## src/rtl/logic_unit_pipe.sv

```systemverilog
// Registered WIDTH-bit bitwise logic unit (8 ops) with accumulator, zero flag and output beat counter.
// Optional out_parity output when LOGIC_UNIT_PARITY_EN is defined.
module logic_unit_pipe #(
    parameter int WIDTH = 8,
    parameter int CNT_W = 8
) (
    input  logic             clk,
    input  logic             rst_n,
    input  logic             in_valid,
    output logic             in_ready,
    input  logic [WIDTH-1:0] in_a,
    input  logic [WIDTH-1:0] in_b,
    input  logic [2:0]       in_op,
    input  logic             acc_en,
    input  logic             acc_clr,
    output logic             out_valid,
    input  logic             out_ready,
    output logic [WIDTH-1:0] out_data,
    output logic             out_zero,
`ifdef LOGIC_UNIT_PARITY_EN
    output logic             out_parity,
`endif
    output logic [CNT_W-1:0] out_count
);

    localparam logic [2:0] OP_AND  = 3'b000;
    localparam logic [2:0] OP_OR   = 3'b001;
    localparam logic [2:0] OP_XOR  = 3'b010;
    localparam logic [2:0] OP_NAND = 3'b011;
    localparam logic [2:0] OP_NOR  = 3'b100;
    localparam logic [2:0] OP_XNOR = 3'b101;
    localparam logic [2:0] OP_NOTA = 3'b110;
    localparam logic [2:0] OP_PASS = 3'b111;

    logic             r_valid;
    logic [WIDTH-1:0] r_data;
    logic             r_zero;
    logic [CNT_W-1:0] r_count;
    logic [WIDTH-1:0] r_acc;

    logic             w_in_xfer;
    logic             w_out_xfer;
    logic [WIDTH-1:0] w_a;
    logic [WIDTH-1:0] w_result;

    // Handshake: a beat moves on a rising edge where valid && ready; the producer holds its
    // beat stable until then. The single output slot is free when empty or draining this cycle.
    assign in_ready   = !r_valid || out_ready;
    assign w_in_xfer  = in_valid && in_ready;
    assign w_out_xfer = r_valid && out_ready;

    // acc_clr seeds the accumulator chain from in_a even when acc_en is set.
    assign w_a = (acc_en && !acc_clr) ? r_acc : in_a;

    always_comb begin
        w_result = '0;
        case (in_op)
            OP_AND:  w_result = w_a & in_b;
            OP_OR:   w_result = w_a | in_b;
            OP_XOR:  w_result = w_a ^ in_b;
            OP_NAND: w_result = ~(w_a & in_b);
            OP_NOR:  w_result = ~(w_a | in_b);
            OP_XNOR: w_result = ~(w_a ^ in_b);
            OP_NOTA: w_result = ~w_a;
            OP_PASS: w_result = w_a;
            default: w_result = '0;
        endcase
    end

    always_ff @(posedge clk or negedge rst_n) begin
        if (!rst_n) begin
            r_valid <= 1'b0;
            r_data  <= '0;
            r_zero  <= 1'b0;
        end else if (w_in_xfer) begin
            r_valid <= 1'b1;
            r_data  <= w_result;
            r_zero  <= (w_result == '0);
        end else if (w_out_xfer) begin
            r_valid <= 1'b0;
        end
    end

    always_ff @(posedge clk or negedge rst_n) begin
        if (!rst_n) begin
            r_acc <= '0;
        end else if (w_in_xfer && (acc_en || acc_clr)) begin
            r_acc <= w_result;
        end
    end

    always_ff @(posedge clk or negedge rst_n) begin
        if (!rst_n) begin
            r_count <= '0;
        end else if (w_out_xfer) begin
            r_count <= r_count + CNT_W'(1);
        end
    end

`ifdef LOGIC_UNIT_PARITY_EN
    logic r_parity;

    always_ff @(posedge clk or negedge rst_n) begin
        if (!rst_n) begin
            r_parity <= 1'b0;
        end else if (w_in_xfer) begin
            r_parity <= ^w_result;
        end
    end

    assign out_parity = r_parity;
`endif

    assign out_valid = r_valid;
    assign out_data  = r_data;
    assign out_zero  = r_zero;
    assign out_count = r_count;

endmodule

```

## config.mk

```make
export PLATFORM = ihp-sg13g2
export DESIGN_NAME = logic_unit_pipe
export DESIGN_NICKNAME = d
export VERILOG_FILES = /design/src/rtl/logic_unit_pipe.sv
export SDC_FILE = /design/constraint.sdc
export NUM_CORES = 1
export LEC_CHECK = 0
export ABC_AREA = 1
export BUFFER_PORTS_ARGS = -buffer_cell sg13g2_buf_2
export CORE_UTILIZATION = 50
export CTS_CLUSTER_DIAMETER = 30
export DETAILED_ROUTE_END_ITERATION = 8
export PLACE_DENSITY = 0.78
export SLEW_MARGIN = 10
export SYNTH_ARGS = -nofsm -noshare
export SYNTH_HDL_FRONTEND = slang
export SYNTH_SLANG_ARGS = --single-unit
```

## constraint.sdc

```tcl
create_clock -name clk -period 3.3 [get_ports clk]
set_input_delay 0 -clock clk [delete_from_list [all_inputs] [get_ports clk]]
set_output_delay 0 -clock clk [all_outputs]
set_load 0.01 [all_outputs]
```

==> results of run 1 <==
where the power goes:
part	total [mW]	internal, mW	switching [mW]
logic	0.219	0.0984	0.121
registers	0.554	0.520	0.0343
clock network	0.124	0.0578	0.0658
what timing repair did:
| action | in CTS | in global routing |
|---|---|---|
| setup endpoints to repair | 0 | 0 |
| endpoints found under the hold margin | 1 | 0 |
| setup buffers | 0 | 0 |
| hold buffers | 1 | 0 |
synthesized netlist by cell type (all sizes together):
cell | number | area [um2]
nand2 | 87 | 653
dfrbpq | 26 | 1270
inv | 19 | 116
buf | 4 | 29.0
xor2 | 3 | 43.5
o21ai | 20 | 181
nand2b | 1 | 9.07
a21oi | 17 | 154
xnor2 | 4 | 58.1
mux2 | 2 | 36.3
nor3 | 7 | 78.0
nand3b | 5 | 63.5
and2 | 2 | 18.1
nor2 | 26 | 192
nor2b | 6 | 54.4
nand3 | 30 | 272
through the flow:
| stage | cells | setup WS [ns] | util, % |
|---|---|---|---|
| after floorplan | 259 | 2.17 | - |
| after global placement | 305 | 2.01 | 60.5 |
| after detailed placement | 305 | 1.99 | 60.5 |
| after CTS | 313 | 2.01 | 62.2 |
| after global routing | 313 | 1.86 | 62.2 |
| final | 313 | 2.00 | 62.2 |
worst max path at each step:
stage | startpoint | endpoint | slack [ns] | depth (start not counted)
2_1_floorplan | out_valid | out_count[7] | 2.17 | 8
3_3_place_gp | acc_clr | out_zero | 2.01 | 13
3_5_place_dp | acc_clr | out_zero | 1.99 | 13
4_1_cts | out_ready | out_count[7] | 2.01 | 10
5_1_grt | out_valid | out_count[7] | 1.86 | 8
6_report | out_ready | out_count[7] | 2.00 | 10
critical path: stages:
cell and delay, ns:
dlygate4sd3_1 0.35, buf_2 0.07, nand2_1 0.07, nor2b_1 0.11
nand2_1 0.13, nor3_1 0.22, nand2_1 0.13, nor2b_1 0.12
nand2_1 0.08, xnor2_1 0.10
flip-flops by register name, indices dropped and copies added, names as in the netlist:
register	flops
out_valid	1
out_data	8
r_acc	8
out_count	8
out_zero	1
layout make-up:
class,count,area (um2),area share (%)
flip-flops and latches,26,1270,34.0
clock buffers,5,72.6,1.94
repair buffers,51,457,12.2
clock inverters,2,10.9,0.291
multi-input cells,210,1810,48.4
inverters,19,116,3.10
cells in the final DEF (no fill, tap or decap), types with 3 or more instances in the layout:
master	netlist	layout
nor2b_1	6	6
nand2_2	6	6
dfrbpq_1	26	26
nand2_1	81	81
nand3b_1	5	5
o21ai_1	20	20
a21oi_1	17	17
inv_1	18	20
xnor2_1	4	4
xor2_1	3	3
buf_4	0	5
nor2_1	25	25
nand3_1	30	30
buf_1	4	7
nor3_1	5	5
buf_2	0	43
cell families (layout without fill, tap and decap cells):
logic type                after synthesis  after routing  synth area share [%]
AOI/OAI and AO/OA                      37             37                  10.4
xor gates and xnor gates                7              7                  3.14
muxes                                   2              2                  1.12
buffers and inverters                  23             77                  4.49
and+or+nand+nor                       164            164                  41.5
DFF                                    26             26                  39.4
layer usage:
layer	GRT usage, %	part of all wire (%)	vias up
Metal3	10.5	41	51
Metal4	0	2.5	0
Metal5	0	0	-
Metal2	18.6	57	773
Metal1	-	-	974
==> results.yml, run 1 <==
floorplan:
  coreArea_um2: 6020
  die_h_um: 115
  nWellTaps: 0
  die_area_um2: 13300
  ioPinCount: 44
  fp.dieW_um: 115
  num_rows: 20
  start_util_pct: 53.7
timing:
  finalSetupTns_ns: 0
  hold_violations: 0
  fin_worst_skew_ns: 0.00402
  rsz0062_at_grt: "false"
  clock.fmax_mhz: 771
  max-slew-margin-rel_pct: 84.0
  finalSetupViolations: 0
  drv_fanout: 0
  slew_viol_final: 0
  whs_ns: 0.0137
  fin_crit_ns: 1.30
  tightest_slew_ns: 0.401
  period_share_pct: 39.3
drt:
  viasPerCell: 5.74
  wl_metal2_mm: 3.79
  wl_metal4_um: 165
  drcViolationCount: 0
  num_vias: 1798
  wl_per_cell_um: 21.2
  drt-pass1-iter-count: 4
  drtIter0Drc: 82
  drtAntennaViolNets: 0
  wirelength_mm: 6.65
  wl_metal3_mm: 2.70
logic_synthesis:
  yosys_warnings: 1
  synth_area_um2: 3230
  ys_seq_area_share_pct: 39.4
  synthCells: 259
  synth_nets: 284
  ys_seq_elements: 26
  syn_area_per_cell_um2: 12.5
  synth_cell_type_count: 20
worst_setup_path:
  crit_fanout: 3
  reg2reg_slack_ns: 2.01
  cp-start-kind: "primary input"
  end_kind: "flip-flop"
  worst_r2r_endpoint: "out_count[7]"
  crit_required_ns: 3.38
  reg2reg_from: "out_valid"
  cp.arrival_ns: 1.38
  ff2ff_path_depth: 8
  crit_type: "in2reg"
clock_tree:
  cts-root-buf: "buf_4"
  path_clk_slew_ns: 0.05
  cts_buffers: 5
  numClockSinks: 26
  clkLatencyLatePin_ns: 0.19
  cts_buffer_depth: 2
  htreeDepth: 2
  ctsResizeCount: 0
  cts_tree: "done"
global_route:
  grt_pass1_vias: 1746
  track_usage_pct: 6.99
  grt_pass1_wl_mm: 10.7
  antenna_found_initial: 0
  grt_max_degree: 9
  overflow: 0
flow_run:
  drv_cap: 0
final_layout:
  drive_above_1_share_pct: 18.5
  area_delta_synth_final_pct: 15.8
  final_area_um2: 3740
  nNetsFinal: 338
  diodes: 0
  nFillCells: 353
placed_design:
  place_hpwl_mm: 5.34
  place_area_um2: 3650
  gp_congestion: 0.476
  port-buffer-count: 43
min_path:
  hp-class: "in2async"
pwr:
  finalPower_mw: 0.897
  ir_drop_mv: 2.87
  power_per_cell_area_nw_per_um2: 240
  p_leak_nw: 157
outcome:
  outcome: "finished, final reports clean"
Power figures use the tool's default switching activity.
==> run 2, diff against run 1 <==
Clock period 3.3 ns to 1.27 ns, I/O delays scaled along.
==> run 2 against run 1 <==
Effect of this change: die area unchanged; total power rose to 2.6 times the previous value; count of clock-buffer cells in the layout unchanged; largest cell class unchanged; largest power group unchanged.
==> results.yml, run 2 (same netlist as run 1, synthesis figures left out) <==
outcome:
  outcome: "finished, final reports clean"
global_route:
  overflow: 0
  grt_max_degree: 9
  antenna_found_initial: 0
  track_usage_pct: 6.73
  grt_pass1_vias: 1763
  grt_pass1_wl_mm: 10.3
final_layout:
  most-common-layout-cells: "78 x nand2_1, 43 x buf_2, 30 x nand3_1"
  fin_cells: 320
  diodes: 0
  drive_above_1_share_pct: 21.3
  area_delta_synth_final_pct: 18.7
  final_area_um2: 3840
  final_util_pct: 63.7
  nNetsFinal: 345
  final_common_cell: "nand2_1"
drt:
  viasPerCell: 5.61
  drtIter0Drc: 80
  drcViolationCount: 0
  wl_per_cell_um: 20.0
  num_vias: 1796
  wirelength_mm: 6.41
  drtAntennaViolNets: 0
  drt-pass1-iter-count: 4
clock_tree:
  htreeDepth: 2
  cts-root-buf: "buf_4"
  clkLatencyLatePin_ns: 0.19
  cts_hold_buf: 0
  cts_buffers: 5
  numClockSinks: 26
  cts_tree: "done"
  path_clk_slew_ns: 0.05
  cts_buffer_depth: 2
floorplan:
  start_util_pct: 53.7
  coreArea_um2: 6020
  ioPinCount: 44
  num_rows: 20
  fp.dieW_um: 115
  nWellTaps: 0
  die_area_um2: 13300
  die_h_um: 115
timing:
  fin_worst_skew_ns: 0.00356
  setup_slack_ns: 0.129
  rsz0062_at_grt: "false"
  whs_ns: 0.0244
  max-slew-margin-rel_pct: 84.3
  drv_fanout: 0
  tightest_slew_ns: 0.392
  fin_crit_ns: 1.14
  period_share_pct: 89.9
  slew_viol_final: 0
  clock.fmax_mhz: 876
  hold_violations: 0
  finalSetupViolations: 0
  finalSetupTns_ns: 0
placed_design:
  dp.cells: 312
  place_area_um2: 3710
  gp_congestion: 0.477
  place_hpwl_mm: 5.14
  dp_slack_ns: 0.0284
  port-buffer-count: 43
worst_setup_path:
  crit_required_ns: 1.35
  cp-start-kind: "flip-flop"
  crit_fanout: 4
  crit_type: "reg2reg"
  end_kind: "flip-flop"
  cp.arrival_ns: 1.22
pwr:
  p_leak_nw: 153
  power_per_cell_area_nw_per_um2: 613
  finalPower_mw: 2.35
  ir_drop_mv: 4.76
min_path:
  hp-class: "in2reg"
flow_run:
  drv_cap: 0
run 2: changes by cell type in the layout (fill, tap and decap cells not counted), sizes merged:
cell / change
dlygate4sd3: -1
buf: +8
run 2: layout make-up:
cell class,instances,area (um2)
Fill cell,352,2180
Multi-Input combinational cell,210,1850
Sequential cell,26,1270
Timing Repair Buffer,58,515
Inverter,19,116
Clock buffer,5,72.6
Clock inverter,2,10.9
run 2: timing repair:
action,CTS,global route
setup buffers,0,1
endpoints found under the setup margin,0,3
resized for setup,0,9
run 2: worst max-delay path, stage by stage (launching register included):
cell,delay [ns]
dfrbpq_1,0.21
inv_1,0.04
o21ai_1,0.17
nand2_2,0.12
o21ai_1,0.09
inv_1,0.04
nor2_1,0.08
nand2_2,0.08
nor2_2,0.08
nand3_1,0.09
nand2_1,0.04
run 2: worst paths after layout:
path                       slack (ns)            to    startpoint  cells after the start
max                              0.13      out_zero      r_acc[7]                     10
min                              0.02  out_count[0]     out_ready                      3
min reg2reg                      0.29  out_count[7]  out_count[7]                      1
max reg2reg                      0.13      out_zero      r_acc[7]                     10
min in group asynchronous        0.04  out_count[1]         rst_n                      1
max in group asynchronous        0.95  out_count[7]         rst_n                      2
run 2: routing by layer:
| metal | GRT usage [%] | wire length (um) | share of wire (%) | vias to the layer above |
|---|---|---|---|---|
| Metal5 | 0 | 0 | 0 | - |
| Metal4 | 0 | 190 | 3.0 | 0 |
| Metal3 | 10.1 | 2670 | 42 | 33 |
| Metal2 | 17.8 | 3540 | 55 | 776 |
| Metal1 | - | - | - | 987 |
run 2: where the power goes:
group          switching, mW  internal, mW
Sequential            0.0841          1.35
Clock                  0.171         0.150
Combinational          0.325         0.274
Total                  0.580          1.77
==> run 3, diff against run 2 <==
Settings changed: CTS_BUF_LIST set to sg13g2_buf_4, PLACE_DENSITY 0.78 to not set, PLACE_DENSITY_LB_ADDON set to 0.25.
==> run 3 against run 2 <==
Effect of this change: critical path type unchanged; core utilization is 0.24 points higher; largest power group unchanged; via count is 2.0% higher; sequential power hardly changed.
==> results.yml, run 3 (same netlist as run 1, synthesis figures left out) <==
outcome:
  outcome: "finished, final reports clean"
worst_setup_path:
  critPathTopFamily: "simple AND/OR/NAND/NOR gates"
  cp.buffers_inverters: 0
  worst_r2r_endpoint: "out_zero"
  critical_path.cell_chain: "nand3_1, nand2_1, nand2_1, nand3_1, nand3_1, nor2_2, nand2_1, nor2b_1, nand3_1, nand2_1"
  path_depth: 10
  crit_start: "r_acc[5]"
  cp_slowest_cell: "dfrbpq_1"
  crit_type: "reg2reg"
  reg2reg_from: "r_acc[5]"
  cp-start-kind: "flip-flop"
  crit_path_max_incr_delay_ns: 0.19
  crit_required_ns: 1.35
  crit_fanout: 4
  reg2reg_slack_ns: 0.13
  ff2ff_path_depth: 10
  cp.arrival_ns: 1.21
  end_kind: "flip-flop"
drt:
  drcViolationCount: 0
  wl_per_cell_um: 19.2
  wirelength_mm: 6.23
  drtIter0Drc: 109
  drtAntennaViolNets: 0
  num_vias: 1832
  viasPerCell: 5.64
  drt-pass1-iter-count: 4
clock_tree:
  cts_buffers: 5
  cts_hold_buf: 0
  clkLatencyLatePin_ns: 0.19
  htreeDepth: 2
  numClockSinks: 26
  path_clk_slew_ns: 0.05
  cts_tree: "done"
  cts_buffer_depth: 2
  cts-root-buf: "buf_4"
global_route:
  grt_pass1_vias: 1803
  track_usage_pct: 6.61
  overflow: 0
  grt_pass1_wl_mm: 10.4
  antenna_found_initial: 0
  grt_max_degree: 9
placed_design:
  port-buffer-count: 43
  place_area_um2: 3750
  place_hpwl_mm: 5.15
  dp_slack_ns: 0.0697
  gp_congestion: 0.498
timing:
  fin_worst_skew_ns: 0.00293
  finalSetupTns_ns: 0
  hold_violations: 0
  drv_fanout: 0
  max-slew-margin-rel_pct: 85.6
  slew_viol_final: 0
  fin_crit_ns: 1.14
  period_share_pct: 89.5
  rsz0062_at_grt: "false"
  clock.fmax_mhz: 880
  setup_slack_ns: 0.133
  finalSetupViolations: 0
  tightest_slew_ns: 0.360
flow_run:
  drv_cap: 0
min_path:
  min_from: "out_ready"
  hp-class: "in2reg"
  min_path_cells: 3
  min_to: "out_count[0]"
final_layout:
  diodes: 0
  area_delta_synth_final_pct: 19.2
  nNetsFinal: 350
  final_common_cell: "nand2_1"
  final_area_um2: 3850
  final_util_pct: 64.0
  most-common-layout-cells: "80 x nand2_1, 44 x buf_2, 30 x nand3_1"
  drive_above_1_share_pct: 20.3
pwr:
  power_per_cell_area_nw_per_um2: 606
  sw_frac_of_total_pct: 23.9
  clkPwrFrac_pct: 13.5
  p_sw_mw: 0.557
  power_frac_comb_pct: 25.1
  p_leak_nw: 152
  ir_drop_mv: 4.29
  intPower_mw: 1.78
  pwr-share-seq_pct: 61.4
  finalPower_mw: 2.33
floorplan:
  num_rows: 20
  die_h_um: 115
  coreArea_um2: 6020
  nWellTaps: 0
  die_area_um2: 13300
  start_util_pct: 53.7
  fp.dieW_um: 115
  ioPinCount: 44
## run 3: cell types whose count changed in the layout (fill, tap and decap cells not counted), sizes merged
cell / before / now
buf: 63 / 68
## run 3: worst max-delay path by stage
| stage | endpoint | slack [ns] |
|---|---|---|
| global route | out_zero | 0.004 |
| finish | out_zero | 0.13 |
| detailed placement | out_count[7] | 0.07 |
| CTS | out_count[7] | 0.05 |
| floorplan | out_count[7] | 0.14 |
| global placement | out_zero | 0.09 |
## run 3: per-layer routing
layer | GRT usage [%] | up-vias | wire length (um)
Metal5 | 0 | - | 0
Metal4 | 0 | 0 | 248
Metal3 | 10.7 | 43 | 2790
Metal2 | 16.5 | 789 | 3190
Metal1 | - | 1000 | -
## run 3: final cells by class
type	count	area (um2)
inverter	19	116
clock inverter	2	10.9
multi-input combinational	210	1840
sequential	26	1270
timing repair buffer	63	544
fill	346	2170
clock buffer	5	72.6
## run 3: power by group through the flow
stage	clock network [mW]	logic (mW)	registers, mW
3_3_place_gp	0	0.575	1.44
3_5_place_dp	0	0.578	1.45
4_1_cts	0.324	0.583	1.43
6_report	0.315	0.585	1.43
5_1_grt	0.352	0.661	1.45
2_1_floorplan	0	0.307	1.46
## run 3: tightest hold or removal path, delay by kind of cell
family	cells	cell delay, ns
buf+inv	1	0.06
simple gates	1	0.06
xor+xnor	1	0.06
## run 3: what timing repair did
item / CTS / global route
setup buffers: 0 / 0
endpoints found under the setup margin: 0 / 3
endpoints found under the hold margin: 0 / 0
resized for setup: 0 / 6
## run 3: per-stage QoR
stage                     hold WS, ns  cells
after global routing           0.0284    325
after CTS                     0.00777    325
after detailed placement        0.213    318
final                          0.0253    325
after floorplan                0.0880    259
after global placement          0.207    318
